===== src/rtl/alu_addr_sequencer.sv =====
// Shared 8-bit ALU owner: arbitrates between single-pass execute ops and two-pass
// 16-bit address generation (6502 indexed / relative addressing with page-cross fix-up).
package control_signals;
   typedef enum logic [2:0] {
      ALU_ADD = 3'd0,
      ALU_AND = 3'd1,
      ALU_OR  = 3'd2,
      ALU_XOR = 3'd3,
      ALU_SR  = 3'd4,
      ALU_SRC = 3'd5
   } alu_op_t;
endpackage

module alu_addr_sequencer #(
   parameter bit EXEC_PRIORITY = 1'b1
) (
   input  logic                     clk,
   input  logic                     rst_n,
   input  logic                     exec_req,
   input  control_signals::alu_op_t exec_op,
   input  logic [7:0]               exec_a,
   input  logic [7:0]               exec_b,
   input  logic                     exec_carry_in,
   input  logic                     exec_invert_b,
   output logic                     exec_grant,
   input  logic                     addr_req,
   output logic                     addr_ready,
   input  logic [15:0]              addr_base,
   input  logic [7:0]               addr_offset,
   input  logic                     addr_signed,
   input  logic                     addr_force_fix,
   output logic                     addr_done,
   output logic [15:0]              addr_result,
   output logic                     addr_page_crossed,
   output control_signals::alu_op_t alu_operation,
   output logic [7:0]               alu_input_a,
   output logic [7:0]               alu_input_b,
   output logic                     alu_carry_in,
   output logic                     alu_invert_b,
   input  logic [7:0]               alu_result,
   input  logic                     alu_carry,
   output logic [1:0]               dbg_state
);
   import control_signals::*;

   // Handshake: an address request transfers on a rising edge where addr_req && addr_ready;
   // the requester holds addr_req and its operands stable until that edge.
   typedef enum logic [1:0] {
      S_IDLE = 2'd0,
      S_LOW  = 2'd1,
      S_HIGH = 2'd2,
      S_DONE = 2'd3
   } state_t;

   state_t      state_q, state_d;
   logic [15:0] base_q, base_d;
   logic [7:0]  offset_q, offset_d;
   logic        signed_q, signed_d;
   logic        force_q, force_d;
   logic [7:0]  lo_q, lo_d;
   logic        carry_q, carry_d;
   logic        fix_q, fix_d;
   logic [15:0] result_q, result_d;
   logic        crossed_q, crossed_d;

   logic idle;
   logic accept;
   logic fix_low;

   assign idle       = (state_q == S_IDLE);
   assign exec_grant = idle && exec_req && (EXEC_PRIORITY || !addr_req);
   assign addr_ready = idle && !(EXEC_PRIORITY && exec_req);
   assign accept     = addr_req && addr_ready;

   // A negative displacement with no carry out borrows from the high byte; a positive
   // one with carry out increments it. Either way the high byte needs a second pass.
   assign fix_low = signed_q ? (alu_carry ^ offset_q[7]) : alu_carry;

   assign addr_done         = (state_q == S_DONE);
   assign addr_result       = result_q;
   assign addr_page_crossed = crossed_q;
   assign dbg_state         = state_q;

   always_comb begin
      state_d       = state_q;
      base_d        = base_q;
      offset_d      = offset_q;
      signed_d      = signed_q;
      force_d       = force_q;
      lo_d          = lo_q;
      carry_d       = carry_q;
      fix_d         = fix_q;
      result_d      = result_q;
      crossed_d     = crossed_q;
      alu_operation = ALU_ADD;
      alu_input_a   = 8'h00;
      alu_input_b   = 8'h00;
      alu_carry_in  = 1'b0;
      alu_invert_b  = 1'b0;
      case (state_q)
         S_IDLE: begin
            if (exec_grant) begin
               alu_operation = exec_op;
               alu_input_a   = exec_a;
               alu_input_b   = exec_b;
               alu_carry_in  = exec_carry_in;
               alu_invert_b  = exec_invert_b;
            end
            if (accept) begin
               base_d   = addr_base;
               offset_d = addr_offset;
               signed_d = addr_signed;
               force_d  = addr_force_fix;
               state_d  = S_LOW;
            end
         end
         S_LOW: begin
            alu_input_a = base_q[7:0];
            alu_input_b = offset_q;
            lo_d        = alu_result;
            carry_d     = alu_carry;
            fix_d       = fix_low;
            if (fix_low || force_q) begin
               state_d = S_HIGH;
            end else begin
               result_d  = {base_q[15:8], alu_result};
               crossed_d = fix_low;
               state_d   = S_DONE;
            end
         end
         S_HIGH: begin
            alu_input_a  = base_q[15:8];
            alu_input_b  = signed_q ? {8{offset_q[7]}} : 8'h00;
            alu_carry_in = carry_q;
            result_d     = {alu_result, lo_q};
            crossed_d    = fix_q;
            state_d      = S_DONE;
         end
         S_DONE: begin
            state_d = S_IDLE;
         end
         default: begin
            state_d = S_IDLE;
         end
      endcase
   end

   always_ff @(posedge clk or negedge rst_n) begin
      if (!rst_n) begin
         state_q   <= S_IDLE;
         base_q    <= 16'h0000;
         offset_q  <= 8'h00;
         signed_q  <= 1'b0;
         force_q   <= 1'b0;
         lo_q      <= 8'h00;
         carry_q   <= 1'b0;
         fix_q     <= 1'b0;
         result_q  <= 16'h0000;
         crossed_q <= 1'b0;
      end else begin
         state_q   <= state_d;
         base_q    <= base_d;
         offset_q  <= offset_d;
         signed_q  <= signed_d;
         force_q   <= force_d;
         lo_q      <= lo_d;
         carry_q   <= carry_d;
         fix_q     <= fix_d;
         result_q  <= result_d;
         crossed_q <= crossed_d;
      end
   end

endmodule


===== config.mk =====
export PLATFORM = ihp-sg13g2
export DESIGN_NAME = alu_addr_sequencer
export DESIGN_NICKNAME = d
export VERILOG_FILES = /design/src/rtl/alu_addr_sequencer.sv
export SDC_FILE = /design/constraint.sdc
export NUM_CORES = 1
export LEC_CHECK = 0
export BUFFER_PORTS_ARGS = -buffer_cell sg13g2_buf_2
export CAP_MARGIN = 25
export CORE_MARGIN = 20
export CORE_UTILIZATION = 54
export CTS_CLUSTER_DIAMETER = 200
export DETAILED_ROUTE_END_ITERATION = 7
export GPL_TIMING_DRIVEN = 0
export MAX_ROUTING_LAYER = Metal4
export PLACE_DENSITY_LB_ADDON = 0.05
export SYNTH_ARGS = -nofsm -noshare
export SYNTH_HDL_FRONTEND = slang
export SYNTH_SLANG_ARGS = --single-unit

===== constraint.sdc =====
create_clock -name clk -period 2.8 [get_ports clk]
set_input_delay 0.56 -clock clk [delete_from_list [all_inputs] [get_ports clk]]
set_output_delay 0.56 -clock clk [all_outputs]
set_load 0.01 [all_outputs]

===== ihp-sg13g2_excerpts/config.mk =====
# Excerpt of ihp-sg13g2/config.mk
# The design's config.mk overrides what is set with ?=.
export DONT_USE_CELLS += \
sg13g2_lgcp_1 \
sg13g2_sighold \
sg13g2_slgcp_1 \
sg13g2_dfrbp_2
export MIN_ROUTING_LAYER    ?= Metal2
export MAX_ROUTING_LAYER    ?= Metal5

===== ihp-sg13g2_excerpts/tech.lef =====
# Excerpt of ihp-sg13g2/lef/sg13g2_tech.lef
LAYER Metal2
  TYPE ROUTING ;
  DIRECTION VERTICAL ;
  PITCH 0.48 ;
  WIDTH 0.20 ;
END Metal2
LAYER Metal3
  TYPE ROUTING ;
  DIRECTION HORIZONTAL ;
  PITCH 0.42 ;
  WIDTH 0.20 ;
END Metal3
LAYER Metal4
  TYPE ROUTING ;
  DIRECTION VERTICAL ;
  PITCH 0.48 ;
  WIDTH 0.20 ;
END Metal4
LAYER Metal5
  TYPE ROUTING ;
  DIRECTION HORIZONTAL ;
  PITCH 0.42 ;
  WIDTH 0.20 ;
END Metal5
# Excerpt of ihp-sg13g2/lef/sg13g2_stdcell.lef
SITE CoreSite
  CLASS CORE ;
  SIZE 0.48 BY 3.78 ;
END CoreSite

===== ihp-sg13g2_excerpts/setRC.tcl =====
# Excerpt of ihp-sg13g2/setRC.tcl
# Resistance in kohm and capacitance in pF, per um of wire. Final timing uses extracted values instead.
set_layer_rc -layer Metal2 -resistance 2.53519E-03 -capacitance 1.69121E-04
set_layer_rc -layer Metal3 -resistance 1.54329E-03 -capacitance 1.82832E-04
set_layer_rc -layer Metal4 -resistance 6.31424E-04 -capacitance 1.66454E-04
set_layer_rc -layer Metal5 -resistance 6.84051E-04 -capacitance 8.57431E-05
set_wire_rc -signal -resistance 2.07259E-03 -capacitance 1.73072E-04
set_wire_rc -clock -resistance 2.48603E-03 -capacitance 1.44812E-04

===== ihp-sg13g2_excerpts/cells.lib =====
/* Parts of the Liberty data used for synthesis and timing (excerpt, values as in the source). It
   holds, for a selection of cell families, the type with the most instances after synthesis of run
   1. Some cells of the worst setup path after layout of run 1 are included. Some of that path's
   arcs have their delay table, with only the index points near the path's slews and loads. Where
   several tables fit an arc's edges, the slowest sets its delay; tables that set no delay on this
   path are left out. Other cells, attributes and tables are omitted. */
/* ihp-sg13g2/lib/sg13g2_stdcell_typ_1p20V_25C.lib */
library (sg13g2_stdcell_typ_1p20V_25C) {
  delay_model : table_lookup;
  capacitive_load_unit (1,pf);
  leakage_power_unit : "1pW";
  time_unit : "1ns";
  voltage_unit : "1V";
  nom_temperature : 25;
  nom_voltage : 1.2;
  operating_conditions (sg13g2_stdcell_typ_1p20V_25C) {
    process : 1;
    temperature : 25;
    voltage : 1.2;
  }
  lu_table_template (TIMING_DELAY_7x7ds1) {
    variable_1 : input_net_transition;
    variable_2 : total_output_net_capacitance;
  }
  cell (sg13g2_a221oi_1) {
    area : 14.5152;
    cell_leakage_power : 157.856;
    pin (Y) {
      direction : "output";
      function : "!((A1*A2)+(B1*B2)+C1)";
      max_capacitance : 0.3;
      timing () {
        related_pin : "A2";
        timing_sense : negative_unate;
        timing_type : combinational;
        when : "(A1 * !B1 * !B2 * !C1)";
        cell_fall (TIMING_DELAY_7x7ds1) {
          index_1 ("0.0186, 0.0966, 0.174");
          index_2 ("0.001, 0.0234");
          values ( \
            "0.0552026, 0.155315", \
            "0.0883934, 0.192661", \
            "0.112074, 0.226075" \
          );
        }
      }
    }
    pin (A1) {
      direction : "input";
      capacitance : 0.00296655;
      rise_capacitance : 0.00294125;
      fall_capacitance : 0.00299185;
    }
    pin (A2) {
      direction : "input";
      capacitance : 0.00300247;
      rise_capacitance : 0.00305076;
      fall_capacitance : 0.00295419;
    }
    pin (B1) {
      direction : "input";
      capacitance : 0.00292453;
      rise_capacitance : 0.00291621;
      fall_capacitance : 0.00293285;
    }
    pin (B2) {
      direction : "input";
      capacitance : 0.00302059;
      rise_capacitance : 0.00308525;
      fall_capacitance : 0.00295594;
    }
    pin (C1) {
      direction : "input";
      capacitance : 0.0028559;
      rise_capacitance : 0.00293337;
      fall_capacitance : 0.00277843;
    }
  }
  cell (sg13g2_and2_1) {
    area : 9.072;
    pin (X) {
      direction : "output";
      function : "(A*B)";
      max_capacitance : 0.3;
      timing () {
        related_pin : "A";
        timing_sense : positive_unate;
        timing_type : combinational;
        cell_rise (TIMING_DELAY_7x7ds1) {
          index_1 ("0.0966, 0.174");
          index_2 ("0.001, 0.0234, 0.039");
          values ( \
            "0.0984872, 0.168245, 0.211872", \
            "0.119611, 0.190195, 0.234048" \
          );
        }
      }
    }
    pin (A) {
      direction : "input";
      capacitance : 0.00254256;
      rise_capacitance : 0.00254437;
      fall_capacitance : 0.00254074;
    }
    pin (B) {
      direction : "input";
      capacitance : 0.00253612;
      rise_capacitance : 0.0025895;
      fall_capacitance : 0.00248274;
    }
  }
  cell (sg13g2_buf_1) {
    area : 7.2576;
    pin (X) {
      direction : "output";
      function : "A";
      max_capacitance : 0.3;
      timing () {
        related_pin : "A";
        timing_sense : positive_unate;
        timing_type : combinational;
        cell_rise (TIMING_DELAY_7x7ds1) {
          index_1 ("0.0186, 0.0966");
          index_2 ("0.001, 0.0234, 0.039, 0.0648, 0.108");
          values ( \
            "0.0497009, 0.115315, 0.158891, 0.230819, 0.350969", \
            "0.0829743, 0.149228, 0.192875, 0.26469, 0.385024" \
          );
        }
      }
    }
    pin (A) {
      direction : "input";
      capacitance : 0.00226339;
      rise_capacitance : 0.00229273;
      fall_capacitance : 0.00223405;
    }
  }
  cell (sg13g2_buf_2) {
    area : 9.072;
    pin (X) {
      direction : "output";
      function : "A";
      max_capacitance : 0.6;
      timing () {
        related_pin : "A";
        timing_sense : positive_unate;
        timing_type : combinational;
        cell_rise (TIMING_DELAY_7x7ds1) {
          index_1 ("0.0186, 0.0966, 0.174");
          index_2 ("0.001, 0.0468, 0.078");
          values ( \
            "0.0560683, 0.126202, 0.169967", \
            "0.0935084, 0.164723, 0.20844", \
            "0.117733, 0.190429, 0.234213" \
          );
        }
      }
    }
    pin (A) {
      direction : "input";
      capacitance : 0.00261926;
      rise_capacitance : 0.002663;
      fall_capacitance : 0.00257552;
    }
  }
  cell (sg13g2_buf_4) {
    area : 14.5152;
    pin (X) {
      direction : "output";
      function : "A";
      max_capacitance : 1.2;
      timing () {
        related_pin : "A";
        timing_sense : positive_unate;
        timing_type : combinational;
        cell_rise (TIMING_DELAY_7x7ds1) {
          index_1 ("0.0186, 0.0966");
          index_2 ("0.001, 0.0936");
          values ( \
            "0.0708627, 0.146472", \
            "0.112562, 0.189354" \
          );
        }
      }
    }
    pin (A) {
      direction : "input";
      capacitance : 0.00370215;
      rise_capacitance : 0.0038592;
      fall_capacitance : 0.00354511;
    }
  }
  cell (sg13g2_dfrbpq_1) {
    area : 48.9888;
    cell_leakage_power : 510.516;
    pin (Q) {
      direction : "output";
      function : "IQ";
      max_capacitance : 0.3;
    }
    pin (CLK) {
      direction : "input";
      capacitance : 0.00276968;
      rise_capacitance : 0.00296935;
      fall_capacitance : 0.00253673;
    }
    pin (D) {
      direction : "input";
      capacitance : 0.00141962;
      rise_capacitance : 0.00140953;
      fall_capacitance : 0.00142972;
    }
    pin (RESET_B) {
      direction : "input";
      capacitance : 0.00508666;
      rise_capacitance : 0.00509659;
      fall_capacitance : 0.00507838;
    }
    ff (IQ,IQN) {
      clear : "RESET_B'";
      clocked_on : "CLK";
      next_state : "D";
    }
  }
  cell (sg13g2_inv_1) {
    area : 5.4432;
    cell_leakage_power : 63.0032;
    pin (Y) {
      direction : "output";
      function : "!(A)";
      max_capacitance : 0.3;
      timing () {
        related_pin : "A";
        timing_sense : negative_unate;
        timing_type : combinational;
        cell_rise (TIMING_DELAY_7x7ds1) {
          index_1 ("0.0966, 0.174");
          index_2 ("0.001, 0.0234, 0.039");
          values ( \
            "0.0398334, 0.127379, 0.172342", \
            "0.0494593, 0.16103, 0.211237" \
          );
        }
      }
    }
    pin (A) {
      direction : "input";
      capacitance : 0.00286745;
      rise_capacitance : 0.0029192;
      fall_capacitance : 0.00281571;
    }
  }
  cell (sg13g2_mux2_1) {
    area : 18.144;
    cell_leakage_power : 246.339;
    pin (X) {
      direction : "output";
      function : "(!S*A0)+(S*A1)";
      max_capacitance : 0.3;
    }
    pin (A0) {
      direction : "input";
      capacitance : 0.00278055;
      rise_capacitance : 0.00282301;
      fall_capacitance : 0.00273808;
    }
    pin (A1) {
      direction : "input";
      capacitance : 0.00288461;
      rise_capacitance : 0.0029269;
      fall_capacitance : 0.00284232;
    }
    pin (S) {
      direction : "input";
      capacitance : 0.00505031;
      rise_capacitance : 0.00509659;
      fall_capacitance : 0.00500403;
    }
  }
}

======== Use of the excerpt's cells after synthesis of run 1 ========
cells by type
  cell                           count  area (sq um)
  dfrbpq_1                       55     2,694.4
  inv_1                          42     228.6
  mux2_1                         27     489.9
  a221oi_1                       24     348.4
  and2_1                         7      63.5
  buf_1                          7      50.8
  buf_4                          5      72.6
  buf_2                          4      36.3
  types not in the excerpt (12)  87     769.0
  total                          258    4,753.4

======== Worst setup path after layout of run 1, arc by arc ========
Extracted parasitics: loads include the wires, and delays are computed at the effective capacitance, not at the whole load.
start of the path
  kind .................................... input to output
  input arrival ........................... 0.5600 ns
arcs
  cell      arc    transitions  input wire delay (ns)  slew at the input (ns)  fanout  output load (pF)  cell delay (ns)
  buf_2     A->X   rise->rise   0.0001                 0.0002                  2       0.0088            0.0591
  buf_4     A->X   rise->rise   0.0000                 0.0283                  3       0.0116            0.0847
  buf_1     A->X   rise->rise   0.0001                 0.0291                  8       0.0372            0.1580
  and2_1    A->X   rise->rise   0.0002                 0.1568                  1       0.0029            0.1208
  buf_1     A->X   rise->rise   0.0000                 0.0304                  5       0.0221            0.1163
  buf_2     A->X   rise->rise   0.0002                 0.0970                  3       0.0182            0.1203
  buf_1     A->X   rise->rise   0.0001                 0.0493                  8       0.0414            0.1787
  a221oi_1  A2->Y  rise->fall   0.0002                 0.1738                  1       0.0054            0.1346
  inv_1     A->Y   fall->rise   0.0000                 0.0968                  1       0.0044            0.0533
  buf_2     A->X   rise->rise   0.0000                 0.0407                  1       0.0174            0.0917
at the end point
  data arrival time ....................... 1.6787 ns
  required time ........................... 2.2400 ns
  slack ................................... 0.5613 ns

==> metrics.yaml, run 1 <==
cts:
  ctsHoldBuffers: 0
  cts-htree-levels: 3
  cts_inserted_buffers: 9
  cts_tree: "built"
  post_cts_resized: 0
  cts_setup_buffers: 0
  cts-root-buf: "buf_4"
  clock-sinks: 55
  cts_buffer_depth: 2
  path_clk_slew_ns: 0.05
  clock_latency_ns: 0.23
grt:
  globalRouteOverflowTotal: 0
  grt_pass1_wl_um: 16800
  grt_util_all_layers_pct: 11.97
  antenna_found_initial: 0
  grt_pass1_vias: 2405
  grt_max_degree: 9
pwr:
  cellPowerDensity_nw_per_um2: 522.1
  leakage_nw: 193.2
  irDropWorstVdd_uv: 4914
synth:
  synth_compound_area_share_pct: 13.31
  yosysSeqAreaShare_pct: 56.68
  yosysUniqueCellTypes: 20
  yosysWarningCount: 1
  synth_area_leader_cell: "dfrbpq_1"
  synthesis.nets: 318
  synth_seq_cells: 55
  netlist.area_leader.share_pct: 56.68
  synth-simple-area-share_pct: 10.73
  synth_area_um2: 4754
  syn_inst: 258
  synth_comb_area_leader: "compound AO/OA/AOI/OAI gates"
  synthMuxAreaShare_pct: 10.31
  ys_top_cells_by_area: "dfrbpq_1 (57%), mux2_1 (10%), a221oi_1 (7.3%)"
  synth-xor-area-share_pct: 0.3054
  syn_area_per_cell_um2: 18.43
critical_path:
  r2r-end: "addr_result[11]"
  crit_arrival_ns: 1.68
  reg2reg_depth: 8
  path_max_fanout: 8
  reg2reg_from: "dbg_state[1]"
  path_class: "in -> out"
  r2r_slack_ns: 1.36
  crit_path_start_kind: "input pin"
  cp-end-kind: "output port"
  required_ns: 2.24
die:
  die_h_um: 133.8
  tap_cells: 0
  pin_count: 103
  num_rows: 24
  die_width_um: 133.8
  initial_core_util_pct: 55.98
  core-area_um2: 8491
  dieArea_um2: 17910
min_path:
  hold_end: "lo_q[1]"
  worstHoldPathType: "reg -> reg"
  worstHoldStart: "lo_q[1]"
  hold_depth: 2
layout:
  layout_common_cells: "buf_2 (106), dfrbpq_1 (55), inv_1 (43), buf_1 (31), mux2_1 (27)"
  finalNetCount: 455
  fillers: 414
  syn2layout_area_growth_pct: 25.99
  design_area_um2: 5989
  regArea_um2: 2694
  drive_above_1_share_pct: 31.98
  layout_commonest_cell: "buf_2"
  final_cell_count_no_fill: 394
  multi_input_area_um2: 1647
  antennaDiodeCount: 0
timing:
  relSlewSlack_pct: 90.31
  skew_ns: 0.006337
  setup-violations-final: 0
  worstMarginPinSlew_ns: 0.2430
  drv_fanout: 0
  grt_setup_unrepaired: "false"
  finalMaxSlewViolations: 0
  fin_crit_sh_pct: 79.95
  max_freq_mhz: 446.7
  setup_tns_ns: 0
  hold_viol: 0
  min_period_ns: 2.239
outcome:
  status: "complete, no violations"
place:
  place_congestion: 0.6599
  place_hpwl_um: 9156
  dpl.cell_count: 384
  port_buffers: 102
  dpl_cell_area_um2: 5853
route:
  ant_nets: 0
  wl_metal2_um: 6039
  topRoutingLayerUsed: "Metal4"
  vias: 2253
  wl_per_cell_um: 28.25
  wl_metal4_um: 165
  firstDrtPassIters: 4
  vias_per_cell: 5.718
  route.metal3.wl_um: 4925
  wirelength_um: 11130
  drt_iter0_drc: 108
  drcViolationCount: 0
run:
  cap_violations: 0
cell families after synthesis:
logic type	after synthesis
muxes	27
xor gates and xnor gates	1
buffers and inverters	59
AOI/OAI and AO/OA	53
DFF	55
and+or+nand+nor	63
cells in the mapped netlist:
cell / number
nor2_1: 17
nor3_1: 1
buf_4: 5
o21ai_1: 19
nor2_2: 3
mux2_1: 27
dfrbpq_1: 55
inv_1: 42
nand2_2: 1
nand2_1: 21
nor2b_1: 10
nand2b_1: 3
buf_1: 7
buf_8: 1
a21oi_2: 1
xor2_1: 1
and2_1: 7
a221oi_1: 24
buf_2: 4
a22oi_1: 9
critical path: stages:
cell,delay [ns]
buf_2,0.06
buf_4,0.08
buf_1,0.16
and2_1,0.12
buf_1,0.12
buf_2,0.12
buf_1,0.18
a221oi_1,0.13
inv_1,0.05
buf_2,0.09
state kept, by name, indices dropped and copies added (netlist names), 2 cells and up:
name and cells:
lo_q 8, offset_q 8, base_q 16, addr_result 16, dbg_state 2
worst max-delay path by stage:
| stage | startpoint | endpoint | slack, ns |
|---|---|---|---|
| after floorplan | exec_req | alu_input_b[3] | 1.10 |
| after global placement | exec_req | alu_input_b[4] | 0.91 |
| after detailed placement | exec_req | alu_input_b[6] | 0.57 |
| after CTS | exec_req | alu_input_b[6] | 0.56 |
| after global routing | exec_req | alu_input_b[3] | 0.43 |
| final | exec_req | alu_input_b[6] | 0.56 |
metal layers:
metal,global-route usage (%),vias up
Metal5,-,-
Metal4,0,0
Metal3,13.26,33
Metal2,22.21,1035
Metal1,-,1185
area by class of cell:
class / count / share of cell area [%]
flip-flops and latches: 55 / 44.99
plain buffers: 17 / 3.060
repair buffers: 126 / 18.36
clock buffers: 9 / 2.181
inverters: 42 / 3.817
clock inverters: 1 / 0.09088
multi-input cells: 144 / 27.51
power breakdown:
part | switching [mW] | internal [mW]
Clock | 0.165 | 0.120
Sequential | 0.143 | 1.60
Combinational | 0.574 | 0.524
metrics by stage:
step                      worst slack, ns  util [%]  total power [mW]  hold WS (ns)
after floorplan                     1.104         -             2.363        0.2624
after global placement             0.9127     66.88             2.784        0.2724
after detailed placement           0.5679     68.93             2.867        0.2779
after CTS                          0.5643     70.53             3.150        0.2923
after global routing               0.4297     70.53             3.297        0.3026
final                              0.5613     70.53             3.127        0.2915
Power figures use the tool's default switching activity.
==> inputs of run 2 (changes only) <==
--- a/config.mk
+++ b/config.mk
@@ -8,7 +8,7 @@
 export BUFFER_PORTS_ARGS = -buffer_cell sg13g2_buf_2
 export CAP_MARGIN = 25
 export CORE_MARGIN = 20
-export CORE_UTILIZATION = 54
+export CORE_UTILIZATION = 51
 export CTS_CLUSTER_DIAMETER = 200
 export DETAILED_ROUTE_END_ITERATION = 7
 export GPL_TIMING_DRIVEN = 0
==> constraint.sdc (replaced) <==
create_clock -name clk -period 2.2 [get_ports clk]
set_input_delay 0.44 -clock clk [delete_from_list [all_inputs] [get_ports clk]]
set_output_delay 0.44 -clock clk [all_outputs]
set_load 0.01 [all_outputs]
==> metrics.yaml, run 2 (synthesis results as in run 1) <==
die:
  pin_count: 103  # unchanged
  core-area_um2: 8709  # was 8491 µm²
  tap_cells: 0  # unchanged
  initial_core_util_pct: 54.58  # was 55.98%
  num_rows: 24  # unchanged
  dieArea_um2: 18640  # was 17910 µm²
  die_width_um: 136.5  # was 133.8 µm
  die_h_um: 136.5  # was 133.8 µm
timing:
  relSlewSlack_pct: 89.90  # was 90.31%
  max_freq_mhz: 504.2
  min_period_ns: 1.983
  setup_tns_ns: 0  # unchanged
  finalMaxSlewViolations: 0  # unchanged
  setup-violations-final: 0  # unchanged
  layout_setup_ws_ns: 0.2166  # was 0.5613 ns
  skew_ns: 0.005338  # was 0.006337 ns
  hold_viol: 0  # unchanged
  grt_setup_unrepaired: "false"  # unchanged
  whs_ns: 0.2900  # was 0.2915 ns
  worstMarginPinSlew_ns: 0.2533  # was 0.2430 ns
  fin_crit_sh_pct: 90.15
  drv_fanout: 0  # unchanged
cts:
  cts-root-buf: "buf_4"  # unchanged
  clock_latency_ns: 0.23  # about the same
  cts-htree-levels: 3  # unchanged
  cts_tree: "built"  # unchanged
  cts_inserted_buffers: 9  # unchanged
  post_cts_resized: 0  # unchanged
  cts_setup_buffers: 0  # unchanged
  cts_buffer_depth: 2  # unchanged
  path_clk_slew_ns: 0.05  # about the same
  ctsHoldBuffers: 0  # unchanged
  clock-sinks: 55  # unchanged
pwr:
  leakage_nw: 206.6  # was 193.2 nW
  cellPowerDensity_nw_per_um2: 663.1  # was 522.1 nW/µm²
  irDropWorstVdd_uv: 10760  # was 4914 µV
layout:
  layout_commonest_cell: "buf_2"  # unchanged
  final_cell_count_no_fill: 393  # was 394
  antennaDiodeCount: 0  # unchanged
  layout_common_cells: "buf_2 (106), dfrbpq_1 (55), inv_1 (43), buf_1 (30), mux2_1 (27)"  # was buf_2 (106), dfrbpq_1 (55), inv_1 (43), buf_1 (31), mux2_1 (27)
  regArea_um2: 2694  # unchanged
  fillers: 428  # was 414
  syn2layout_area_growth_pct: 25.84  # was 25.99%
  finalNetCount: 454  # was 455
  utilization_pct: 68.69  # was 70.53%
  drive_above_1_share_pct: 32.06  # was 31.98%
  multi_input_area_um2: 1647  # unchanged
critical_path:
  r2r_slack_ns: 0.75  # was 1.36 ns
  cp-end-kind: "output port"  # unchanged
  path_class: "in -> out"  # unchanged
  reg2reg_depth: 8  # unchanged
  startpoint: "exec_req"  # unchanged
  crit_path_start_kind: "input pin"  # unchanged
  path_max_fanout: 8  # unchanged
  r2r-end: "addr_result[6]"  # was addr_result[11]
  crit_arrival_ns: 1.54  # was 1.68 ns
  cp-endpoint: "alu_input_b[6]"  # unchanged
  required_ns: 1.76  # was 2.24 ns
  reg2reg_from: "dbg_state[0]"  # was dbg_state[1]
route:
  ant_nets: 0  # unchanged
  firstDrtPassIters: 4  # unchanged
  drt_iter0_drc: 117  # was 108
  wl_per_cell_um: 28.22  # was 28.25 µm
  vias: 2228  # was 2253
  vias_per_cell: 5.669  # was 5.718
  drcViolationCount: 0  # unchanged
  wirelength_um: 11090  # was 11130 µm
run:
  cap_violations: 0  # unchanged
grt:
  antenna_found_initial: 0  # unchanged
  grt_pass1_vias: 2386  # was 2405
  grt_max_degree: 9  # unchanged
  globalRouteOverflowTotal: 0  # unchanged
  grt_pass1_wl_um: 16740  # was 16800 µm
  grt_util_all_layers_pct: 11.62  # was 11.97%
place:
  pre_cts_slack_ns: 0.2356  # was 0.5679 ns
  dpl.cell_count: 383  # was 384
  place_hpwl_um: 9055  # was 9156 µm
  place_congestion: 0.6438  # was 0.6599
  port_buffers: 102  # unchanged
min_path:
  worstHoldPathType: "reg -> reg"  # unchanged
  hold_depth: 2  # unchanged
outcome:
  status: "complete, no violations"  # unchanged
-- run 2: worst min-delay path by stage --
stage	start	end	slack, ns
after floorplan	fix_q	addr_page_crossed	0.26
final	lo_q[0]	lo_q[0]	0.29
after CTS	lo_q[0]	lo_q[0]	0.29
after global routing	lo_q[0]	lo_q[0]	0.31
after detailed placement	lo_q[0]	lo_q[0]	0.28
after global placement	fix_q	addr_page_crossed	0.27
-- run 2: stage by stage --
| step | total power [mW] | area [µm²] |
|---|---|---|
| after floorplan | 3.008 | 4754 |
| after global placement | 3.549 | 5679 |
| after detailed placement | 3.642 | 5846 |
| after CTS | 4.002 | 5982 |
| after global routing | 4.199 | 5982 |
| final | 3.967 | 5982 |
-- run 2: critical path: stages --
cell and delay [ns]:
buf_2 0.06, buf_4 0.09, buf_1 0.17, and2_1 0.13, buf_1 0.11, buf_2 0.12
buf_1 0.17, a221oi_1 0.12, inv_1 0.05, buf_2 0.09
-- run 2: final cells by class --
type                    instances  area share [%]
plain buffers                  17           3.063
clock buffers                   9           2.184
clock inverters                 1         0.09099
inverters                      42           3.822
multi-input cells             144           27.54
flip-flops and latches         55           45.04
repair buffers                125           18.26
-- run 2: layer usage --
metal   vias to the layer above  routed length [µm]  GRT usage, %
Metal1                     1188                   -             -
Metal2                     1014                6044         21.72
Metal3                       26                4923         12.78
Metal4                        0                 121             0
Metal5                        -                   0             -
-- run 2: report_power, final --
| part | internal [mW] | total [mW] | switching (mW) |
|---|---|---|---|
| registers | 2.04 | 2.23 | 0.191 |
| logic | 0.666 | 1.38 | 0.715 |
| clock network | 0.152 | 0.356 | 0.204 |
| total | 2.86 | 3.97 | 1.11 |
==> inputs of run 3 (changes only) <==
--- a/config.mk
+++ b/config.mk
@@ -7,8 +7,10 @@
 export LEC_CHECK = 0
 export BUFFER_PORTS_ARGS = -buffer_cell sg13g2_buf_2
 export CAP_MARGIN = 25
+export CELL_PAD_IN_SITES_DETAIL_PLACEMENT = 2
+export CELL_PAD_IN_SITES_GLOBAL_PLACEMENT = 2
 export CORE_MARGIN = 20
-export CORE_UTILIZATION = 51
+export CORE_UTILIZATION = 33
 export CTS_CLUSTER_DIAMETER = 200
 export DETAILED_ROUTE_END_ITERATION = 7
 export GPL_TIMING_DRIVEN = 0
==> metrics.yaml, run 3 (synthesis results as in run 1) <==
die:
  initial_core_util_pct: 33.94  # was 54.58%
  die_width_um: 160.0  # was 136.5 µm
  tap_cells: 0  # unchanged
  num_rows: 31  # was 24
  dieArea_um2: 25610  # was 18640 µm²
  core-area_um2: 14010  # was 8709 µm²
  pin_count: 103  # unchanged
  die_h_um: 160.0  # was 136.5 µm
cts:
  post_cts_resized: 0  # unchanged
  cts-htree-levels: 3  # unchanged
  ctsHoldBuffers: 0  # unchanged
  cts_setup_buffers: 0  # unchanged
  cts_tree: "built"  # unchanged
  path_clk_slew_ns: 0.05  # about the same
  clock_latency_ns: 0.24  # was 0.23 ns
  cts-root-buf: "buf_4"  # unchanged
  cts_inserted_buffers: 9  # unchanged
  clock-sinks: 55  # unchanged
  cts_buffer_depth: 2  # unchanged
layout:
  drive_above_1_share_pct: 31.98  # was 32.06%
  layout_common_cells: "buf_2 (106), dfrbpq_1 (55), inv_1 (43), buf_1 (31), mux2_1 (27)"  # was buf_2 (106), dfrbpq_1 (55), inv_1 (43), buf_1 (30), mux2_1 (27)
  syn2layout_area_growth_pct: 25.99  # was 25.84%
  utilization_pct: 42.76  # was 68.69%
  finalNetCount: 455  # was 454
  final_cell_count_no_fill: 394  # was 393
  design_area_um2: 5989  # was 5982 µm²
  layout_commonest_cell: "buf_2"  # unchanged
  antennaDiodeCount: 0  # unchanged
pwr:
  power.internal_mw: 2.856  # was 2.857 mW
  sw_frac_of_total_pct: 28.66  # was 27.98%
  cellPowerDensity_nw_per_um2: 668.6  # was 663.1 nW/µm²
  p_clk_share_pct: 9.3  # was 9.0%
  p_seq_share_pct: 55.5  # was 56.2%
  p_comb_share_pct: 35.2  # was 34.8%
  irDropWorstVdd_uv: 6948  # was 10760 µV
  leakage_nw: 522.4  # was 206.6 nW
  p_total_mw: 4.004  # was 3.967 mW
  power.net_switching_mw: 1.148  # was 1.110 mW
critical_path:
  path_max_fanout: 8  # unchanged
  r2r_slack_ns: 0.72  # was 0.75 ns
  r2r-end: "addr_result[11]"  # was addr_result[6]
  crit_path_start_kind: "input pin"  # unchanged
  cp-endpoint: "alu_input_b[6]"  # unchanged
  crit_arrival_ns: 1.54  # about the same
  path_class: "in -> out"  # unchanged
  reg2reg_from: "dbg_state[1]"  # was dbg_state[0]
  required_ns: 1.76  # about the same
  reg2reg_depth: 8  # unchanged
  cp-end-kind: "output port"  # unchanged
  startpoint: "exec_req"  # unchanged
min_path:
  worstHoldPathType: "reg -> reg"  # unchanged
  worstHoldStart: "lo_q[2]"  # was lo_q[0]
timing:
  setup_tns_ns: 0  # unchanged
  finalMaxSlewViolations: 0  # unchanged
  drv_fanout: 0  # unchanged
  setup-violations-final: 0  # unchanged
  fin_crit_sh_pct: 90.08  # was 90.15%
  hold_viol: 0  # unchanged
  max_freq_mhz: 504.6  # was 504.2 MHz
  min_period_ns: 1.982  # was 1.983 ns
  worstMarginPinSlew_ns: 0.2621  # was 0.2533 ns
  grt_setup_unrepaired: "false"  # unchanged
  skew_ns: 0.005354  # was 0.005338 ns
  relSlewSlack_pct: 89.55  # was 89.90%
  layout_setup_ws_ns: 0.2183  # was 0.2166 ns
  whs_ns: 0.2903  # was 0.2900 ns
place:
  port_buffers: 102  # unchanged
  place_hpwl_um: 10550  # was 9055 µm
  pre_cts_slack_ns: 0.1915  # was 0.2356 ns
  place_congestion: 0.6463  # was 0.6438
  dpl_cell_area_um2: 5853  # was 5846 µm²
  dpl.cell_count: 384  # was 383
run:
  cap_violations: 0  # unchanged
outcome:
  status: "complete, no violations"  # unchanged
route:
  drcViolationCount: 0  # unchanged
  firstDrtPassIters: 4  # unchanged
  vias_per_cell: 5.574  # was 5.669
  vias: 2196  # was 2228
  wirelength_um: 12690  # was 11090 µm
  ant_nets: 0  # unchanged
  wl_per_cell_um: 32.22  # was 28.22 µm
  drt_iter0_drc: 69  # was 117
grt:
  grt_pass1_wl_um: 19200  # was 16740 µm
  grt_util_all_layers_pct: 9.517  # was 11.62%
  grt_pass1_vias: 2579  # was 2386
  grt_max_degree: 9  # unchanged
  antenna_found_initial: 0  # unchanged
  globalRouteOverflowTotal: 0  # unchanged
[run 3: cell count changes in the layout (fill, tap and decap cells not counted), sizes merged]
cell	previous run	this run
buf	151	152
[run 3: cell type report]
cell class              count  area [µm²]
repair buffers            126        1100
clock buffers               9       130.6
plain buffers              17       183.3
multi-input cells         144        1647
fillers                   934        8016
flip-flops and latches     55        2694
clock inverters             1       5.443
inverters                  42       228.6
[run 3: critical path, stage by stage]
cell,delay (ns)
buf_2,0.06
buf_4,0.08
buf_1,0.16
and2_1,0.12
buf_1,0.11
buf_2,0.12
buf_1,0.17
a221oi_1,0.13
inv_1,0.06
buf_2,0.09
[run 3: worst min path at each step]
| stage | to | slack [ns] | cells past startpoint |
|---|---|---|---|
| 2_1_floorplan | addr_page_crossed | 0.26 | 2 |
| 3_3_place_gp | lo_q[0] | 0.27 | 2 |
| 3_5_place_dp | fix_q | 0.28 | 2 |
| 4_1_cts | lo_q[5] | 0.29 | 2 |
| 5_1_grt | lo_q[6] | 0.31 | 2 |
| 6_report | lo_q[2] | 0.29 | 2 |
[run 3: layer usage]
layer | routed length (µm) | vias to the layer above | GRT usage [%]
Metal2 | 6860 | 1001 | 17.20
Metal1 | - | 1190 | -
Metal4 | 19 | 0 | 0
Metal3 | 5813 | 5 | 10.92
Metal5 | 0 | - | -
[run 3: power by group through the flow]
stage	combinational [mW]	clock, mW	sequential [mW]
after floorplan	0.782	0	2.23
after global placement	1.35	0	2.24
after detailed placement	1.45	0	2.25
after CTS	1.46	0.389	2.23
after global routing	1.60	0.419	2.27
final	1.41	0.373	2.22
